`config.mk`:
```
export PLATFORM = asap7
export DESIGN_NAME = thor2024_uop_expander_flat
export DESIGN_NICKNAME = d
export VERILOG_FILES = /design/src/rtl/thor2024_uop_expander_pkg.sv /design/src/rtl/thor2024_uop_expander_if.sv /design/src/rtl/thor2024_uop_gen.sv /design/src/rtl/thor2024_uop_expander.sv /design/src/flat_wrapper.sv
export SDC_FILE = /design/constraint.sdc
export NUM_CORES = 1
export LEC_CHECK = 0
export BUFFER_PORTS_ARGS = -buffer_cell BUFx2_ASAP7_75t_R
export CAP_MARGIN = 20
export CORE_MARGIN = 0.75
export CORE_UTILIZATION = 62
export CORNER = BC
export DETAILED_ROUTE_END_ITERATION = 10
export PLACE_DENSITY = 0.88
export SLEW_MARGIN = 15
export SYNTH_ARGS = -nofsm -noshare
export SYNTH_HDL_FRONTEND = slang
export SYNTH_SLANG_ARGS = --single-unit
```
`constraint.sdc`:
```
# times in ps, capacitances in fF
create_clock -name clk -period 630 [get_ports clk]
set_clock_uncertainty 15 [all_clocks]
set_input_delay 63 -clock clk [delete_from_list [all_inputs] [get_ports clk]]
set_output_delay 63 -clock clk [all_outputs]
set_load 5 [all_outputs]
```
`src/rtl/thor2024_uop_expander_pkg.sv`:
```
// Shared types and helpers for the stack macro-op expander.
// THOR_UOP_ENTER_LEAVE_EN enables ENTER/LEAVE expansion.
package thor2024_uop_expander_pkg;

  localparam int SP_REG     = 31;
  localparam int FP_REG     = 30;
  localparam int LR_REG     = 29;
  localparam int WORD_BYTES = 8;
  localparam int PCW        = 32;
  localparam int IMMW       = 15;

  typedef enum logic [6:0] {
    OP_NOP   = 7'h00,
    OP_ADD   = 7'h04,
    OP_ADDI  = 7'h05,
    OP_PFX   = 7'h08,
    OP_ATOM  = 7'h09,
    OP_LDO   = 7'h10,
    OP_STO   = 7'h18,
    OP_PUSH  = 7'h20,
    OP_POP   = 7'h21,
    OP_ENTER = 7'h22,
    OP_LEAVE = 7'h23
  } opcode_t;

  typedef struct packed {
    logic [IMMW-1:0] imm;
    logic [4:0]      rs1;
    logic [4:0]      rd;
    opcode_t         op;
  } instruction_t;

  typedef enum logic {
    IDLE,
    EXPAND
  } uop_state_t;

  // PUSH/POP: cnt in [8:7], register list R0..R3 in [13:9],[18:14],[23:19],[28:24]
  function automatic logic [1:0] fnRegCnt(instruction_t i);
    return i.rd[1:0];
  endfunction

  function automatic logic [4:0] fnReg(instruction_t i, logic [1:0] k);
    logic [31:0] w;
    int unsigned b;
    w = i;
    b = 9 + 5 * int'(k);
    return w[b +: 5];
  endfunction

  function automatic instruction_t fnMk(opcode_t op, logic [4:0] rd,
                                        logic [4:0] rs1,
                                        logic [IMMW-1:0] imm);
    instruction_t r;
    r.op  = op;
    r.rd  = rd;
    r.rs1 = rs1;
    r.imm = imm;
    return r;
  endfunction

  function automatic logic [2:0] fnUopCount(instruction_t i);
    logic [2:0] n;
    n = 3'd1;
    unique case (1'b1)
      i.op == OP_PUSH,
      i.op == OP_POP:   n = {1'b0, fnRegCnt(i)} + 3'd2;
`ifdef THOR_UOP_ENTER_LEAVE_EN
      i.op == OP_ENTER: n = 3'd5;
      i.op == OP_LEAVE: n = 3'd4;
`endif
      default:          n = 3'd1;
    endcase
    return n;
  endfunction

endpackage

```
`src/rtl/thor2024_uop_expander_if.sv`:
```
// Align-to-decode handshake bundle around the uop expander.
// The slave modport is the expander's view.
interface thor2024_uop_expander_if;
  import thor2024_uop_expander_pkg::*;

  logic             in_valid;
  logic             in_ready;
  instruction_t     in_instr;
  logic [PCW-1:0]   in_pc;
  logic             out_valid;
  logic             out_ready;
  instruction_t     out_instr;
  logic [PCW-1:0]   out_pc;
  logic [2:0]       out_uop_idx;
  logic             out_last;
  logic             out_illegal;

  modport slave (
    input  in_valid, in_instr, in_pc, out_ready,
    output in_ready, out_valid, out_instr, out_pc,
    output out_uop_idx, out_last, out_illegal
  );

  modport master (
    output in_valid, in_instr, in_pc, out_ready,
    input  in_ready, out_valid, out_instr, out_pc,
    input  out_uop_idx, out_last, out_illegal
  );
endinterface

```
`src/rtl/thor2024_uop_gen.sv`:
```
// Combinational micro-op generator: (instr, idx) -> uop.
// THOR_UOP_ENTER_LEAVE_EN enables ENTER/LEAVE sequences.
module thor2024_uop_gen
  import thor2024_uop_expander_pkg::*;
(
  input  instruction_t instr_i,
  input  logic [2:0]   idx_i,
  output instruction_t uop_o
);

  localparam logic [4:0] SP = 5'(SP_REG);
`ifdef THOR_UOP_ENTER_LEAVE_EN
  localparam logic [4:0] FP = 5'(FP_REG);
  localparam logic [4:0] LR = 5'(LR_REG);
`endif
  localparam logic [IMMW-1:0] WB = IMMW'(WORD_BYTES);

  logic [2:0]      n;
  logic [1:0]      k;
  logic [IMMW-1:0] nb;

  always_comb begin
    n     = {1'b0, fnRegCnt(instr_i)} + 3'd1;
    k     = 2'(idx_i - 3'd1);
    nb    = WB * IMMW'(n);
    uop_o = instr_i;
    unique case (1'b1)
      instr_i.op == OP_PUSH: begin
        if (idx_i == 3'd0)
          uop_o = fnMk(OP_ADDI, SP, SP, -nb);
        else
          uop_o = fnMk(OP_STO, fnReg(instr_i, k), SP,
                       WB * IMMW'(n - 3'd1 - {1'b0, k}));
      end
      instr_i.op == OP_POP: begin
        if (idx_i < n)
          uop_o = fnMk(OP_LDO, fnReg(instr_i, idx_i[1:0]), SP,
                       WB * IMMW'(n - 3'd1 - idx_i));
        else
          uop_o = fnMk(OP_ADDI, SP, SP, nb);
      end
`ifdef THOR_UOP_ENTER_LEAVE_EN
      instr_i.op == OP_ENTER: begin
        unique case (idx_i)
          3'd0:    uop_o = fnMk(OP_ADDI, SP, SP, -(WB * 2));
          3'd1:    uop_o = fnMk(OP_STO, FP, SP, '0);
          3'd2:    uop_o = fnMk(OP_STO, LR, SP, WB);
          3'd3:    uop_o = fnMk(OP_ADDI, FP, SP, '0);
          default: uop_o = fnMk(OP_ADDI, SP, SP, -instr_i.imm);
        endcase
      end
      instr_i.op == OP_LEAVE: begin
        unique case (idx_i)
          3'd0:    uop_o = fnMk(OP_ADDI, SP, FP, '0);
          3'd1:    uop_o = fnMk(OP_LDO, FP, SP, '0);
          3'd2:    uop_o = fnMk(OP_LDO, LR, SP, WB);
          default: uop_o = fnMk(OP_ADDI, SP, SP, WB * 2 + instr_i.imm);
        endcase
      end
`endif
      default: uop_o = instr_i;
    endcase
  end

endmodule

```
`src/rtl/thor2024_uop_expander.sv`:
```
// Stack macro-op expander between align and decode.
// THOR_UOP_ENTER_LEAVE_EN enables ENTER/LEAVE expansion.
module thor2024_uop_expander
  import thor2024_uop_expander_pkg::*;
(
  input  logic                    clk,
  input  logic                    rst,
  input  logic                    flush_i,
  thor2024_uop_expander_if.slave  io
);

  uop_state_t     state_q, state_d;
  logic [2:0]     cnt_q, cnt_d;
  logic [2:0]     num_q, num_d;
  instruction_t   mac_q, mac_d;
  logic [PCW-1:0] pc_q, pc_d;

  logic           ov_q, ov_d;
  instruction_t   oi_q, oi_d;
  logic [PCW-1:0] opc_q, opc_d;
  logic [2:0]     idx_q, idx_d;
  logic           last_q, last_d;
  logic           ill_q, ill_d;

  logic           in_ready;
  logic           accept;
  logic [2:0]     in_n;
  logic           in_ill;
  logic           exp_last;
  instruction_t   gen_in;
  logic [2:0]     gen_idx;
  instruction_t   gen_uop;

  assign in_ready = (state_q == IDLE) && (!ov_q || io.out_ready);
  assign accept   = io.in_valid && in_ready;
  assign in_n     = fnUopCount(io.in_instr);
  assign exp_last = (cnt_q == num_q - 3'd1);
  assign gen_in   = (state_q == IDLE) ? io.in_instr : mac_q;
  assign gen_idx  = (state_q == IDLE) ? 3'd0 : cnt_q;

`ifdef THOR_UOP_ENTER_LEAVE_EN
  assign in_ill = 1'b0;
`else
  assign in_ill = (io.in_instr.op == OP_ENTER) ||
                  (io.in_instr.op == OP_LEAVE);
`endif

  thor2024_uop_gen u_gen (
    .instr_i (gen_in),
    .idx_i   (gen_idx),
    .uop_o   (gen_uop)
  );

  always_comb begin
    state_d = state_q;
    cnt_d   = cnt_q;
    num_d   = num_q;
    mac_d   = mac_q;
    pc_d    = pc_q;
    ov_d    = ov_q;
    oi_d    = oi_q;
    opc_d   = opc_q;
    idx_d   = idx_q;
    last_d  = last_q;
    ill_d   = ill_q;
    if (flush_i) begin
      state_d = IDLE;
      cnt_d   = '0;
      ov_d    = 1'b0;
      idx_d   = '0;
      last_d  = 1'b0;
      ill_d   = 1'b0;
    end else if (state_q == EXPAND) begin
      // out_valid stays high for the whole sequence
      if (io.out_ready) begin
        ov_d   = 1'b1;
        oi_d   = gen_uop;
        opc_d  = pc_q;
        idx_d  = cnt_q;
        last_d = exp_last;
        ill_d  = 1'b0;
        cnt_d  = cnt_q + 3'd1;
        if (exp_last) begin
          state_d = IDLE;
          cnt_d   = '0;
        end
      end
    end else begin
      if (ov_q && io.out_ready)
        ov_d = 1'b0;
      if (accept) begin
        ov_d   = 1'b1;
        oi_d   = gen_uop;
        opc_d  = io.in_pc;
        idx_d  = '0;
        last_d = (in_n == 3'd1);
        ill_d  = in_ill;
        cnt_d  = '0;
        if (in_n != 3'd1) begin
          state_d = EXPAND;
          cnt_d   = 3'd1;
          num_d   = in_n;
          mac_d   = io.in_instr;
          pc_d    = io.in_pc;
        end
      end
    end
  end

  always_ff @(posedge clk) begin
    if (rst) begin
      state_q <= IDLE;
      cnt_q   <= '0;
      num_q   <= '0;
      mac_q   <= '0;
      pc_q    <= '0;
      ov_q    <= 1'b0;
      oi_q    <= '0;
      opc_q   <= '0;
      idx_q   <= '0;
      last_q  <= 1'b0;
      ill_q   <= 1'b0;
    end else begin
      state_q <= state_d;
      cnt_q   <= cnt_d;
      num_q   <= num_d;
      mac_q   <= mac_d;
      pc_q    <= pc_d;
      ov_q    <= ov_d;
      oi_q    <= oi_d;
      opc_q   <= opc_d;
      idx_q   <= idx_d;
      last_q  <= last_d;
      ill_q   <= ill_d;
    end
  end

  assign io.in_ready    = in_ready;
  assign io.out_valid   = ov_q;
  assign io.out_instr   = oi_q;
  assign io.out_pc      = opc_q;
  assign io.out_uop_idx = idx_q;
  assign io.out_last    = last_q;
  assign io.out_illegal = ill_q;

endmodule

```
`src/flat_wrapper.sv`:
```
// flat-port wrapper written by rule: the top's interface ports become plain ports
module thor2024_uop_expander_flat import thor2024_uop_expander_pkg::*;
  (clk, rst, flush_i, io_in_valid, io_in_instr, io_in_pc, io_out_ready, io_in_ready, io_out_valid, io_out_instr, io_out_pc, io_out_uop_idx, io_out_last, io_out_illegal);
  thor2024_uop_expander_if io_i ();
  input  logic clk;
  input  logic rst;
  input  logic flush_i;
  input wire logic [$bits(io_i.in_valid)-1:0] io_in_valid;
  input wire logic [$bits(io_i.in_instr)-1:0] io_in_instr;
  input wire logic [$bits(io_i.in_pc)-1:0] io_in_pc;
  input wire logic [$bits(io_i.out_ready)-1:0] io_out_ready;
  output wire logic [$bits(io_i.in_ready)-1:0] io_in_ready;
  output wire logic [$bits(io_i.out_valid)-1:0] io_out_valid;
  output wire logic [$bits(io_i.out_instr)-1:0] io_out_instr;
  output wire logic [$bits(io_i.out_pc)-1:0] io_out_pc;
  output wire logic [$bits(io_i.out_uop_idx)-1:0] io_out_uop_idx;
  output wire logic [$bits(io_i.out_last)-1:0] io_out_last;
  output wire logic [$bits(io_i.out_illegal)-1:0] io_out_illegal;
  assign io_i.in_valid = io_in_valid;
  assign io_i.in_instr = io_in_instr;
  assign io_i.in_pc = io_in_pc;
  assign io_i.out_ready = io_out_ready;
  assign io_in_ready = io_i.in_ready;
  assign io_out_valid = io_i.out_valid;
  assign io_out_instr = io_i.out_instr;
  assign io_out_pc = io_i.out_pc;
  assign io_out_uop_idx = io_i.out_uop_idx;
  assign io_out_last = io_i.out_last;
  assign io_out_illegal = io_i.out_illegal;
  thor2024_uop_expander u_core (.clk(clk), .rst(rst), .flush_i(flush_i), .io(io_i));
endmodule
```
=== Word-level counts from Yosys, hierarchy flattened ===
Cells that the tools add are included.

* Add/sub/neg operators: 11
* $mul: 2
* Magnitude comparators: 1
* Equality and inequality tests: 10
* Shifts and indexed selects: 2
* Multiplexer cells: 35
* Bitwise gates (word level): 2
* Reduce and logical (&&, ||, !) cells: 15

{| class="wikitable"
|+ Operators by type and width
! cell !! count
|-
| $mux 32 || 9
|-
| $pmux 32 s2 || 1
|-
| $shiftx 32x7->5 || 2
|-
| $eq 7x6->1 const B || 6
|-
| $mux 3 || 9
|-
| $mux 1 || 16
|-
| $neg 6->15 || 1
|-
| $add 4x5->6 const A || 2
|-
| $sub 12x2->12 || 1
|-
| $mul 3x2->5 const A || 2
|-
| $sub 4x4->5 || 1
|-
| $reduce_and 2->1 || 2
|-
| $reduce_and 4->1 || 1
|-
| $reduce_or 2->1 || 2
|-
| $sub 3x1->4 const B || 1
|-
| $add 2x1->3 const B || 1
|-
| $add 2x2->3 const B || 1
|-
| $add 3x1->3 const B || 1
|-
| $eq 3x1->1 const B || 1
|-
| $eq 3x3->1 || 1
|-
| $logic_and 1x1->1 || 3
|-
| $logic_not 3->1 || 1
|-
| $lt 3x3->1 || 1
|-
| $ne 3x1->1 const B || 1
|-
| other kinds (9) || 11
|}

* Bits in registers: 141
* Bits of input ports: 69

=== Depth between registers and ports, before layout ===
Gate-level depths: netlist of the first run.

* Depth after elaboration: 9
* Gate-level depth with buffers: 10
* Gate-level depth less buffers: 9

=== By module ===
From an unflattened synthesis of the first run, not the netlist that was laid out.

* Cell total of the unflattened synthesis: 829
* Area, all modules: 106.011 um2

{| class="wikitable"
|+ By module, submodules not included
! module !! times used !! cells an instance !! area an instance (um2) !! seq. area each (um2)
|-
| thor2024_uop_expander || 1 || 695 || 93.239 || 41.116
|-
| thor2024_uop_gen || 1 || 134 || 12.772 || 0.000
|}

=== Worst setup path after synthesis of the first run ===
No wires, ideal clock.

* Path type: input-to-reg
* From: in io_in_instr[4]
* To: reg u_core.pc_q[23]
* Arrival time: 250.8 ps
* Data required time: 599.8 ps
* Slack: 349.0 ps
* Stages: 8
* Buffers on the path: 2
* Cell sequence: OR3x1 OR5x1 OR3x2 OR2x2 BUFx6f BUFx4f NAND2x1 OA211x2

* Longest elaborated chain between the ends: 5
* Elaborated cells between the ends (all ways): 6

{| class="wikitable"
|+ RTL lines
! item !! line !! source
|-
| start: declaration || flat_wrapper.sv:9 || <nowiki>input wire logic [$bits(io_i.in_instr)-1:0] io_in_instr;</nowiki>
|-
| $eq 7x6->1 (on tied branches) || thor2024_uop_expander_pkg.sv:67, thor2024_uop_expander_pkg.sv:66 ||
|-
| $reduce_or 2->1 * || thor2024_uop_expander_pkg.sv:65 || <nowiki>unique case (1'b1)</nowiki>
|-
| $mux 3 * || thor2024_uop_expander_pkg.sv:65 ||
|-
| $ne 3x1->1 * || thor2024_uop_expander.sv:99 || <nowiki>if (in_n != 3'd1) begin</nowiki>
|-
| $reduce_and 4->1 (no source line) * || n/a ||
|-
| end signal: assignment || thor2024_uop_expander.sv:128 || <nowiki>pc_q <= pc_d;</nowiki>
|-
| end: declaration || thor2024_uop_expander.sv:16 || <nowiki>logic [PCW-1:0] pc_q, pc_d;</nowiki>
|}

Every way passes the cells marked *; elsewhere a longest branch is shown, timed or not.
A chain may end at the register's enable or synchronous reset.

=== Worst setup path after layout of the first run ===
* From: reg u_core.state_q
* To: reg u_core.mac_q[21] (netlist name)

* Longest elaborated chain between the ends: 4

{| class="wikitable"
|+ RTL lines
! item !! line !! source
|-
| start: declaration || thor2024_uop_expander.sv:12 || <nowiki>uop_state_t state_q, state_d;</nowiki>
|-
| start signal: assignment || thor2024_uop_expander.sv:124 || <nowiki>state_q <= state_d;</nowiki>
|-
| $not 1->1 (no source line) * || n/a ||
|-
| $logic_and 1x1->1 || thor2024_uop_expander.sv:34 || <nowiki>assign in_ready = (state_q == IDLE) && (!ov_q || io.out_ready);</nowiki>
|-
| $logic_and 1x1->1 || thor2024_uop_expander.sv:35 || <nowiki>assign accept = io.in_valid && in_ready;</nowiki>
|-
| $reduce_and 4->1 (no source line) * || n/a ||
|-
| end signal: assignment || thor2024_uop_expander.sv:127 || <nowiki>mac_q <= mac_d;</nowiki>
|-
| end: declaration || thor2024_uop_expander.sv:15 || <nowiki>instruction_t mac_q, mac_d;</nowiki>
|}

Marked as above.

==> results.py, run 1 <==
metrics = {
    "floorplan": {
        "start_util_pct": 63.0,
        "core_area_um2": 170,
        "die_x_um": 14.6,
        "rows": 48,
        "die_h_um": 14.6,
        "io_pins": 140,
        "dieArea_um2": 215,
    },
    "drt": {
        "dr.pass1.iters": 4,
        "route.vias.total": 7957,
        "ant_nets": 0,
        "wl_um": 2190,
        "drt_iter0_drc": 296,
        "wl_per_cell_um": 2.16,
        "drc": 0,
        "via_per_inst": 7.84,
    },
    "clock_network": {
        "cts-resized-gates": 0,
        "clk_pin_slew_ps": 12,
        "cts.root.buffer_cell": "BUFx4",
        "post-cts-setup-buffers": 0,
        "cts_buffer_depth": 2,
        "cts_buffers": 17,
        "htreeDepth": 4,
        "cts_tree": "done",
        "insertion_delay_ps": 63,
        "ctsHoldBuffers": 0,
        "clock-sinks": 141,
    },
    "logic_synthesis": {
        "synth-seq-cells": 141,
        "synth.most_common_cell": "DFFHQNx1",
        "ys_types": 39,
        "synth_top_area_share_pct": 38.4,
        "synthCells": 813,
        "async_flop_share_pct": 0,
        "seq_area_frac_synth_pct": 38.4,
        "syn_nets": 883,
        "syn_area_um2": 107,
        "syn_area_per_cell_um2": 0.132,
        "synth_top_cell_by_area": "DFFHQNx1",
        "yosys_most_used_dff": "DFFHQNx1",
        "yosys-top-cells-area": "DFFHQNx1 (38%), OA211x2 (12%), NAND2x1 (10%), AOI211x1 (6.4%), BUFx2 (4.1%)",
        "yosys_warnings": 1,
        "netlist_top_cells_count": "DFFHQNx1 (141), NAND2x1 (128), OA211x2 (114)",
    },
    "setup_path": {
        "critical_path_arrival_ps": 426,
        "crit_family": "simple AND/OR/NAND/NOR gates",
        "critPathSlowestCell": "DFFHQNx2",
        "worstSetupStartpointType": "flip-flop",
        "cp_data_required_time_ps": 669,
        "end_kind": "flip-flop",
        "critical-path-max-stage-delay_ps": 76,
        "crit_fanout": 63,
        "worst-path-buf-inv": 2,
        "path_class": "reg2reg",
        "cp_cell_sequence": "INVx2 > OR5x1 > OR3x2 > OR2x4 > BUFx16f > NAND2x1 > OA211x2",
    },
    "timing": {
        "setup_viol": 0,
        "hold_viol_final": 0,
        "final-max-slew-violation-count": 0,
        "fmax_mhz": 2580,
        "min_period_ps": 387,
        "fin_tns_setup_ps": 0,
        "relSlewSlack_pct": 42.2,
        "rsz0062_at_grt": "no",
        "worstMarginPinSlew_ps": 185,
        "min_period_over_period_pct": 61.4,
    },
    "power_and_ir_drop": {
        "total_power_uw": 844,
        "p_leak_uw": 0.0727,
        "switching_share_pct": 25.0,
        "p_clk_share_pct": 44.6,
        "combPwrFrac_pct": 12.5,
        "intPower_uw": 633,
        "seq_power_share_pct": 42.9,
        "p_sw_uw": 211,
        "ir_drop_mv": 2.63,
        "power.density_nw_per_um2": 6980,
    },
    "placement": {
        "place.gp.congestion": 0.606,
        "portBuffers": 139,
        "dp.final_hpwl_um": 1510,
    },
    "final_layout": {
        "nets": 976,
        "area_growth_pct": 12.7,
        "fill_cells": 849,
        "drive_above_1_share_pct": 39.6,
        "diodes": 0,
    },
    "global_route": {
        "grt_pass1_wl_um": 3440,
        "grt_overflow": 0,
        "grt_pass1_vias": 7136,
        "grt_max_degree": 118,
        "gr-usage-all-layers_pct": 12.5,
    },
    "hold_path": {
        "hold_class": "in2reg",
    },
    "flow_run": {
        "maxCapViolations": 0,
    },
    "status": {
        "status": "completed",
    },
}
metrics by stage:
step           utilization (%)  worst slack, ps  area (um2)  instances  hold WS (ps)
6_report                  71.0              243         121       1015          6.31
5_1_grt                   71.0              245         121       1015          2.75
4_1_cts                   70.9              259         121       1014          5.63
3_5_place_dp              67.5              257         115        982          25.0
3_3_place_gp              67.5              259         115        982          23.5
2_1_floorplan                -              349         107        813          21.4
registers in the layout, indices dropped and copies added (netlist names), 3 cells and up:
| name | flops |
|---|---|
| u_core.num_q | 3 |
| u_core.cnt_q | 3 |
| u_core.mac_q | 32 |
| u_core.pc_q | 32 |
| u_core.io.out_uop_idx | 3 |
| u_core.io.out_pc | 32 |
| u_core.io.out_instr | 32 |
per-layer routing:
metal | routed length, um | GRT usage [%] | vias up
M7 | 0 | 0 | -
M2 | 807 | 29.8 | 4195
M5 | 95 | 4.02 | 0
M3 | 1030 | 23.5 | 619
M6 | 0 | 0 | 0
M4 | 262 | 3.85 | 120
M1 | - | - | 3023
power by group through the flow:
stage / sequential, uW / combinational, uW / clock, uW
after floorplan: 370 / 75.0 / 0
after global placement: 372 / 105 / 0
after detailed placement: 372 / 105 / 0
after CTS: 362 / 105 / 378
after global routing: 362 / 110 / 388
final: 362 / 105 / 376
path summary, 6_finish.rpt:
kind,slack [ps],start,end,depth (start not counted)
hold reg to reg,25,u_core.num_q[2],u_core.num_q[2],1
setup reg to reg,243,u_core.state_q,u_core.mac_q[21],7
hold / removal,6,io_in_instr[20],u_core.mac_q[20],2
setup / recovery,243,u_core.state_q,u_core.mac_q[21],7
kinds of logic after synthesis:
family                     after synthesis  synth area share [%]
xor gates and xnor gates                 5                 0.748
AOI/OAI and AO/OA                      256                  30.5
adders and majority gates                2                 0.313
buffers and inverters                  157                  9.03
and+or+nand+nor                        252                  21.0
DFF                                    141                  38.4
layout by cell type, fill, tap and decap left out, types with 3 or more instances in the layout:
cell      netlist  routed
BUFx2          61     142
DFFHQNx1      141     140
NAND2x1       128     128
OA211x2       114     114
INVx1          85      84
AOI211x1       39      39
NOR2x1         37      37
AO21x1         28      28
OA21x2         26      26
OR3x1          25      25
AND2x2         21      21
AOI221x1       16      16
BUFx10          0      16
AND3x1         10      10
AOI21x1         9       9
OAI21x1         9       9
OR2x2           9       8
OR4x1           8       8
AND4x1          8       8
BUFx3           1       5
XNOR2x2         4       4
AO32x1          4       4
OA33x2          3       3
INVx3           0       3
BUFx4f          5       3
layout make-up:
class / count / area, um2 / share of cell area (%)
multi-input cells: 515 / 56.4 / 46.7
flip-flops and latches: 141 / 41.1 / 34.0
repair buffers: 146 / 11.0 / 9.13
clock buffers: 27 / 5.28 / 4.37
inverters: 85 / 3.73 / 3.09
well taps: 96 / 2.80 / 2.32
clock inverters: 5 / 0.452 / 0.374
(Power assumes the default switching activity.)
==> run 2, diff against run 1 <==
--- a/config.mk
+++ b/config.mk
@@ -5,13 +5,14 @@
 export SDC_FILE = /design/constraint.sdc
 export NUM_CORES = 1
 export LEC_CHECK = 0
+export ABC_AREA = 1
 export BUFFER_PORTS_ARGS = -buffer_cell BUFx2_ASAP7_75t_R
 export CAP_MARGIN = 20
 export CORE_MARGIN = 0.75
-export CORE_UTILIZATION = 62
+export CORE_UTILIZATION = 52
 export CORNER = BC
 export DETAILED_ROUTE_END_ITERATION = 10
-export PLACE_DENSITY = 0.88
+export PLACE_DENSITY = 0.78
 export SLEW_MARGIN = 15
 export SYNTH_ARGS = -nofsm -noshare
 export SYNTH_HDL_FRONTEND = slang
==> constraint.sdc (replaced) <==
# times in ps, capacitances in fF
create_clock -name clk -period 348 [get_ports clk]
set_clock_uncertainty 15 [all_clocks]
set_input_delay 34.8 -clock clk [delete_from_list [all_inputs] [get_ports clk]]
set_output_delay 34.8 -clock clk [all_outputs]
set_load 5 [all_outputs]
==> results.py, run 2 <==
metrics = {
    "status": {
        "status": "completed",
    },
    "drt": {
        "wl_um": 2420,
        "wl_per_cell_um": 1.84,
        "dr.pass1.iters": 4,
        "drc": 0,
        "route.vias.total": 8841,
        "ant_nets": 0,
        "drt_iter0_drc": 151,
        "via_per_inst": 6.71,
    },
    "logic_synthesis": {
        "synth-seq-cells": 141,
        "syn_area_um2": 113,
        "async_flop_share_pct": 0,
        "synth_fa_ha_area_share_pct": 0.180,
        "synthSimpleGateAreaFrac_pct": 17.4,
        "synthCells": 892,
        "ys_types": 31,
        "yosys_most_used_dff": "DFFHQNx1",
        "yosys_warnings": 1,
        "synth-compound-area-share_pct": 36.4,
        "netlist_top_cells_count": "DFFHQNx1 (141), AOI21x1 (132), INVx1 (100)",
        "yosys-top-cells-area": "DFFHQNx1 (36%), AOI21x1 (14%), OAI21x1 (7.5%), OA21x2 (6.7%), AO21x1 (6.2%)",
        "syn_area_per_cell_um2": 0.127,
        "synth_top_cell_by_area": "DFFHQNx1",
        "synth.most_common_cell": "DFFHQNx1",
        "synth_comb_area_leader": "compound AO/OA/AOI/OAI gates",
        "syn_nets": 962,
        "synth_top_area_share_pct": 36.3,
        "yosys.area_share.xor_xnor_pct": 0.850,
        "seq_area_frac_synth_pct": 36.3,
    },
    "clock_network": {
        "cts_tree": "done",
        "htreeDepth": 4,
        "cts_buffers": 17,
        "clk_pin_slew_ps": 14,
        "clock-sinks": 141,
        "post-cts-setup-buffers": 0,
        "cts_buffer_depth": 2,
        "cts.root.buffer_cell": "BUFx4",
        "insertion_delay_ps": 62,
    },
    "final_layout": {
        "diodes": 0,
        "stdcell_count": 1318,
        "final_cell_mix": "BUFx2 (325), DFFHQNx1 (140), AOI21x1 (132), INVx1 (99), AO21x1 (80)",
        "area_growth_pct": 28.1,
        "drive_above_1_share_pct": 42.1,
        "nets": 1267,
        "mostFrequentLayoutCell": "BUFx2",
        "final_cell_area_um2": 145,
    },
    "floorplan": {
        "dieArea_um2": 264,
        "io_pins": 140,
        "die_h_um": 16.3,
        "core_area_um2": 215,
        "start_util_pct": 52.7,
        "rows": 54,
        "die_x_um": 16.3,
    },
    "hold_path": {
        "hold_start": "io_in_instr[6]",
        "min_to": "u_core.io.out_illegal",
        "hold_class": "in2reg",
        "worstHoldPathCells": 5,
    },
    "placement": {
        "dp.final_hpwl_um": 1610,
        "place_area_um2": 124,
        "dp_slack_ps": 51.7,
        "dpl.cell_count": 1100,
        "place.gp.congestion": 0.561,
        "portBuffers": 139,
    },
    "timing": {
        "relSlewSlack_pct": 43.1,
        "min_period_over_period_pct": 87.2,
        "fmax_mhz": 3290,
        "final.setup.worst_slack_ps": 44.4,
        "min_period_ps": 304,
        "setup_viol": 0,
        "worstMarginPinSlew_ps": 182,
        "rsz0062_at_grt": "no",
        "final-max-slew-violation-count": 0,
        "hold_viol_final": 0,
        "fin_tns_setup_ps": 0,
    },
    "setup_path": {
        "cp_data_required_time_ps": 381,
        "crit_fanout": 24,
        "r2r_start": "u_core.state_q",
        "path_class": "reg2reg",
        "reg2reg_to": "u_core.mac_q[31]",
        "reg2reg_depth": 9,
        "rrSetupSlack_ps": 44,
        "worstSetupStartpointType": "flip-flop",
        "end_kind": "flip-flop",
        "critical_path_arrival_ps": 337,
    },
    "global_route": {
        "grt_overflow": 0,
        "gr-usage-all-layers_pct": 11.5,
        "grt_pass1_vias": 8409,
        "grt_pass1_wl_um": 3970,
        "grt_max_degree": 75,
    },
    "power_and_ir_drop": {
        "power.density_nw_per_um2": 11500,
        "ir_drop_mv": 4.56,
        "p_leak_uw": 0.0834,
    },
    "flow_run": {
        "maxCapViolations": 0,
    },
}
run 2: changes by cell type after synthesis, moves of 15 or more:
| cell | delta |
|---|---|
| AOI221x1 | -15 |
| AOI211x1 | -28 |
| OA21x2 | +48 |
| AOI21x1 | +123 |
| AO21x1 | +52 |
| NAND2x1 | -49 |
| OAI21x1 | +64 |
| OA211x2 | -114 |
| INVx1 | +15 |
| OR3x1 | -25 |
| NOR2x1 | +24 |
| BUFx2 | -20 |
run 2: layer usage:
layer / up-vias / global-route usage [%] / routed length, um
M3: 458 / 24.2 / 1250
M6: 0 / 0 / 0
M1: 3549 / - / -
M7: - / 0 / 0
M4: 107 / 3.00 / 193
M2: 4727 / 25.9 / 900
M5: 0 / 2.65 / 77
run 2: cells by family after synthesis:
family	count (synthesis)
compound gates	375
simple gates	201
buf+inv	168
flops	141
xor+xnor	6
fa+ha+maj	1
run 2: where the power goes:
part           switching (uW)  internal [uW]  total (uW)
clock network             316            402         719
registers                13.5            639         653
logic                     160            132         292
total                     490           1170        1660
run 2: timing repair:
item | 4_1_cts | 5_1_grt
endpoints found under the hold margin | 112 | 0
resized for setup | 0 | 0
hold buffers | 186 | 0
run 2: area by class of cell:
class | count | area, um2
clock buffers | 20 | 4.48
clock inverters | 12 | 3.21
fillers | 1052 | 69.9
inverters | 108 | 4.91
multi-input cells | 583 | 62.2
flip-flops and latches | 141 | 41.1
well taps | 108 | 3.15
repair buffers | 346 | 26.0
run 2: per-stage QoR:
| step | total power, uW | util [%] | hold WS [ps] |
|---|---|---|---|
| 2_1_floorplan | 853 | - | 19.4 |
| 3_3_place_gp | 917 | 57.6 | 20.2 |
| 3_5_place_dp | 918 | 57.6 | 20.6 |
| 4_1_cts | 1670 | 67.5 | 0.315 |
| 5_1_grt | 1700 | 67.5 | 0.0384 |
| 6_report | 1660 | 67.5 | 1.56 |
run 2: critical path, cell delays in order (launching register included):
cell and delay (ps):
DFFHQNx3 71, INVx4 27, NOR2x2 17, NAND2x2 13
NOR2x2 16, NAND2x2 47, BUFx3 33, OAI21x1 9
BUFx2 18, AOI21x1 8
run 2: worst max path at each step:
stage / depth (start not counted) / end / start / slack [ps]
2_1_floorplan: 14 / u_core.io.out_instr[7] / u_core.state_q / 80
3_3_place_gp: 13 / u_core.io.out_instr[7] / u_core.state_q / 56
3_5_place_dp: 13 / u_core.io.out_instr[8] / u_core.state_q / 52
4_1_cts: 9 / u_core.mac_q[31] / u_core.state_q / 51
5_1_grt: 9 / u_core.mac_q[31] / u_core.state_q / 36
6_report: 9 / u_core.mac_q[31] / u_core.state_q / 44
==> run 3, diff against run 2 <==
--- a/config.mk
+++ b/config.mk
@@ -6,12 +6,14 @@
 export NUM_CORES = 1
 export LEC_CHECK = 0
 export ABC_AREA = 1
-export BUFFER_PORTS_ARGS = -buffer_cell BUFx2_ASAP7_75t_R
 export CAP_MARGIN = 20
 export CORE_MARGIN = 0.75
-export CORE_UTILIZATION = 52
+export CORE_UTILIZATION = 57
 export CORNER = BC
+export CTS_BUF_LIST = BUFx16f_ASAP7_75t_R
 export DETAILED_ROUTE_END_ITERATION = 10
+export DONT_BUFFER_PORTS = 1
+export GPL_TIMING_DRIVEN = 0
 export PLACE_DENSITY = 0.78
 export SLEW_MARGIN = 15
 export SYNTH_ARGS = -nofsm -noshare
==> results.py, run 3 (synthesis gave the netlist of run 2 again) <==
metrics = {
    "status": {
        "status": "completed",
    },
    "global_route": {
        "grt_max_degree": 17,
        "grt_pass1_wl_um": 4230,
        "grt_use_m3_pct": 27.1,
        "m4_usage_pct": 3.76,
        "gr-usage-all-layers_pct": 13.7,
        "top_usage_layer": "M2",
        "grt_overflow": 0,
        "grt_pass1_vias": 8307,
        "grt_use_m2_pct": 32.7,
    },
    "power_and_ir_drop": {
        "ir_drop_mv": 5.75,
        "p_leak_uw": 0.0834,
        "power.density_nw_per_um2": 12700,
        "intPower_uw": 1290,
        "combPwrFrac_pct": 13.9,
        "seq_power_share_pct": 36.9,
        "p_sw_uw": 487,
        "p_clk_share_pct": 49.1,
        "switching_share_pct": 27.4,
    },
    "setup_path": {
        "cp_data_required_time_ps": 373,
        "crit_fanout": 10,
        "end_kind": "flip-flop",
        "worstSetupStartpointType": "flip-flop",
        "critical_path_arrival_ps": 312,
        "path_class": "reg2reg",
    },
    "drt": {
        "ant_nets": 0,
        "route.vias.total": 8830,
        "drt_iter0_drc": 158,
        "wl_um": 2720,
        "via_per_inst": 7.17,
        "dr.pass1.iters": 4,
        "drc": 0,
        "wl_per_cell_um": 2.20,
    },
    "floorplan": {
        "start_util_pct": 58.6,
        "dieArea_um2": 243,
        "die_x_um": 15.6,
        "rows": 51,
        "die_h_um": 15.6,
        "io_pins": 140,
        "core_area_um2": 193,
    },
    "timing": {
        "worstMarginPinSlew_ps": 63.7,
        "fin_tns_setup_ps": 0,
        "final-max-slew-violation-count": 0,
        "relSlewSlack_pct": 80.1,
        "setup_viol": 0,
        "fmax_mhz": 3480,
        "min_period_ps": 287,
        "rsz0062_at_grt": "no",
        "hold_viol_final": 0,
        "min_period_over_period_pct": 82.5,
    },
    "clock_network": {
        "cts_buffers": 17,
        "cts-resized-gates": 0,
        "cts_buffer_depth": 2,
        "insertion_delay_ps": 47,
        "cts.root.buffer_cell": "BUFx16f",
        "clk_pin_slew_ps": 11,
        "cts_tree": "done",
        "htreeDepth": 4,
        "clock-sinks": 141,
    },
    "flow_run": {
        "maxCapViolations": 0,
    },
    "placement": {
        "portBuffers": 0,
        "place.gp.congestion": 0.606,
        "dp.final_hpwl_um": 1900,
    },
    "final_layout": {
        "multi_input_area_um2": 62.1,
        "seq_area_um2": 41.1,
        "final_util_pct": 72.0,
        "area_growth_pct": 23.0,
        "final_cell_mix": "BUFx2 (247), DFFHQNx1 (141), AOI21x1 (132), INVx1 (100), AO21x1 (80)",
        "fill_cells": 973,
        "nets": 1187,
        "drive_above_1_share_pct": 37.6,
        "mostFrequentLayoutCell": "BUFx2",
        "diodes": 0,
    },
    "hold_path": {
        "hold_class": "in2reg",
    },
}
[run 3: cell count changes in the layout (fill, tap and decap cells not counted), moves of 3 or more]
cell	before	now
CKINVDCx5p33	4	0
BUFx6f	8	3
INVx6	2	5
BUFx2	325	247
BUFx10	16	0
BUFx16f	0	20
[run 3: power groups by stage]
| stage | Sequential, uW | Clock, uW | Combinational (uW) |
|---|---|---|---|
| 6_report | 656 | 872 | 247 |
| 5_1_grt | 656 | 892 | 257 |
| 4_1_cts | 657 | 872 | 246 |
| 3_5_place_dp | 672 | 0 | 200 |
| 3_3_place_gp | 672 | 0 | 199 |
| 2_1_floorplan | 670 | 0 | 183 |
[run 3: metrics by stage]
step	hold WS, ps	instance area (um2)	instances	worst slack [ps]	total power [uW]
finish	0.996	139	1232	60.8	1780
global route	0.761	139	1232	51.2	1810
CTS	0.0253	139	1230	62.0	1770
detailed placement	20.5	116	994	60.2	873
global placement	20.1	116	994	62.9	871
floorplan	19.4	113	892	80.1	853
[run 3: final timing paths]
path / from / end / slack, ps / depth (start not counted)
hold reg to reg: u_core.pc_q[30] / u_core.pc_q[30] / 21 / 1
hold / removal: io_in_pc[0] / u_core.io.out_pc[0] / 1 / 4
setup reg to reg: u_core.state_q / u_core.io.out_instr[10] / 61 / 14
setup / recovery: u_core.state_q / u_core.io.out_instr[10] / 61 / 14
[run 3: critical path, cell delays in order, from the launching register on]
cell and delay, ps:
DFFHQNx1 44, BUFx12f 20, INVx4 10, NAND2x1 11, OAI21x1 21, NAND2x1 19, FAx1 17, INVx1 9
OA21x2 16, BUFx2 28, INVx1 12, AOI21x1 12, OA21x2 17, AO21x1 16, AOI21x1 8
[run 3: cell type report]
class,count,area share (%)
Clock inverter,12,1.15
Multi-Input combinational cell,583,44.6
Timing Repair Buffer,206,10.8
Sequential cell,141,29.5
Inverter,108,3.52
Tap cell,102,2.14
Buffer,60,3.72
Clock buffer,20,4.61
[run 3: what timing repair did]
item | CTS | global route
setup buffers | 0 | 0
endpoints found under the setup margin | 0 | 0
hold buffers | 204 | 2
hold endpoints to repair | 102 | 3
[run 3: per-layer routing]
metal | routed length, um | share of wire [%] | vias to the layer above
M6 | 0 | 0 | 0
M1 | - | - | 3387
M5 | 99 | 3.6 | 0
M3 | 1290 | 48 | 579
M7 | 0 | 0 | -
M4 | 294 | 11 | 109
M2 | 1030 | 38 | 4755
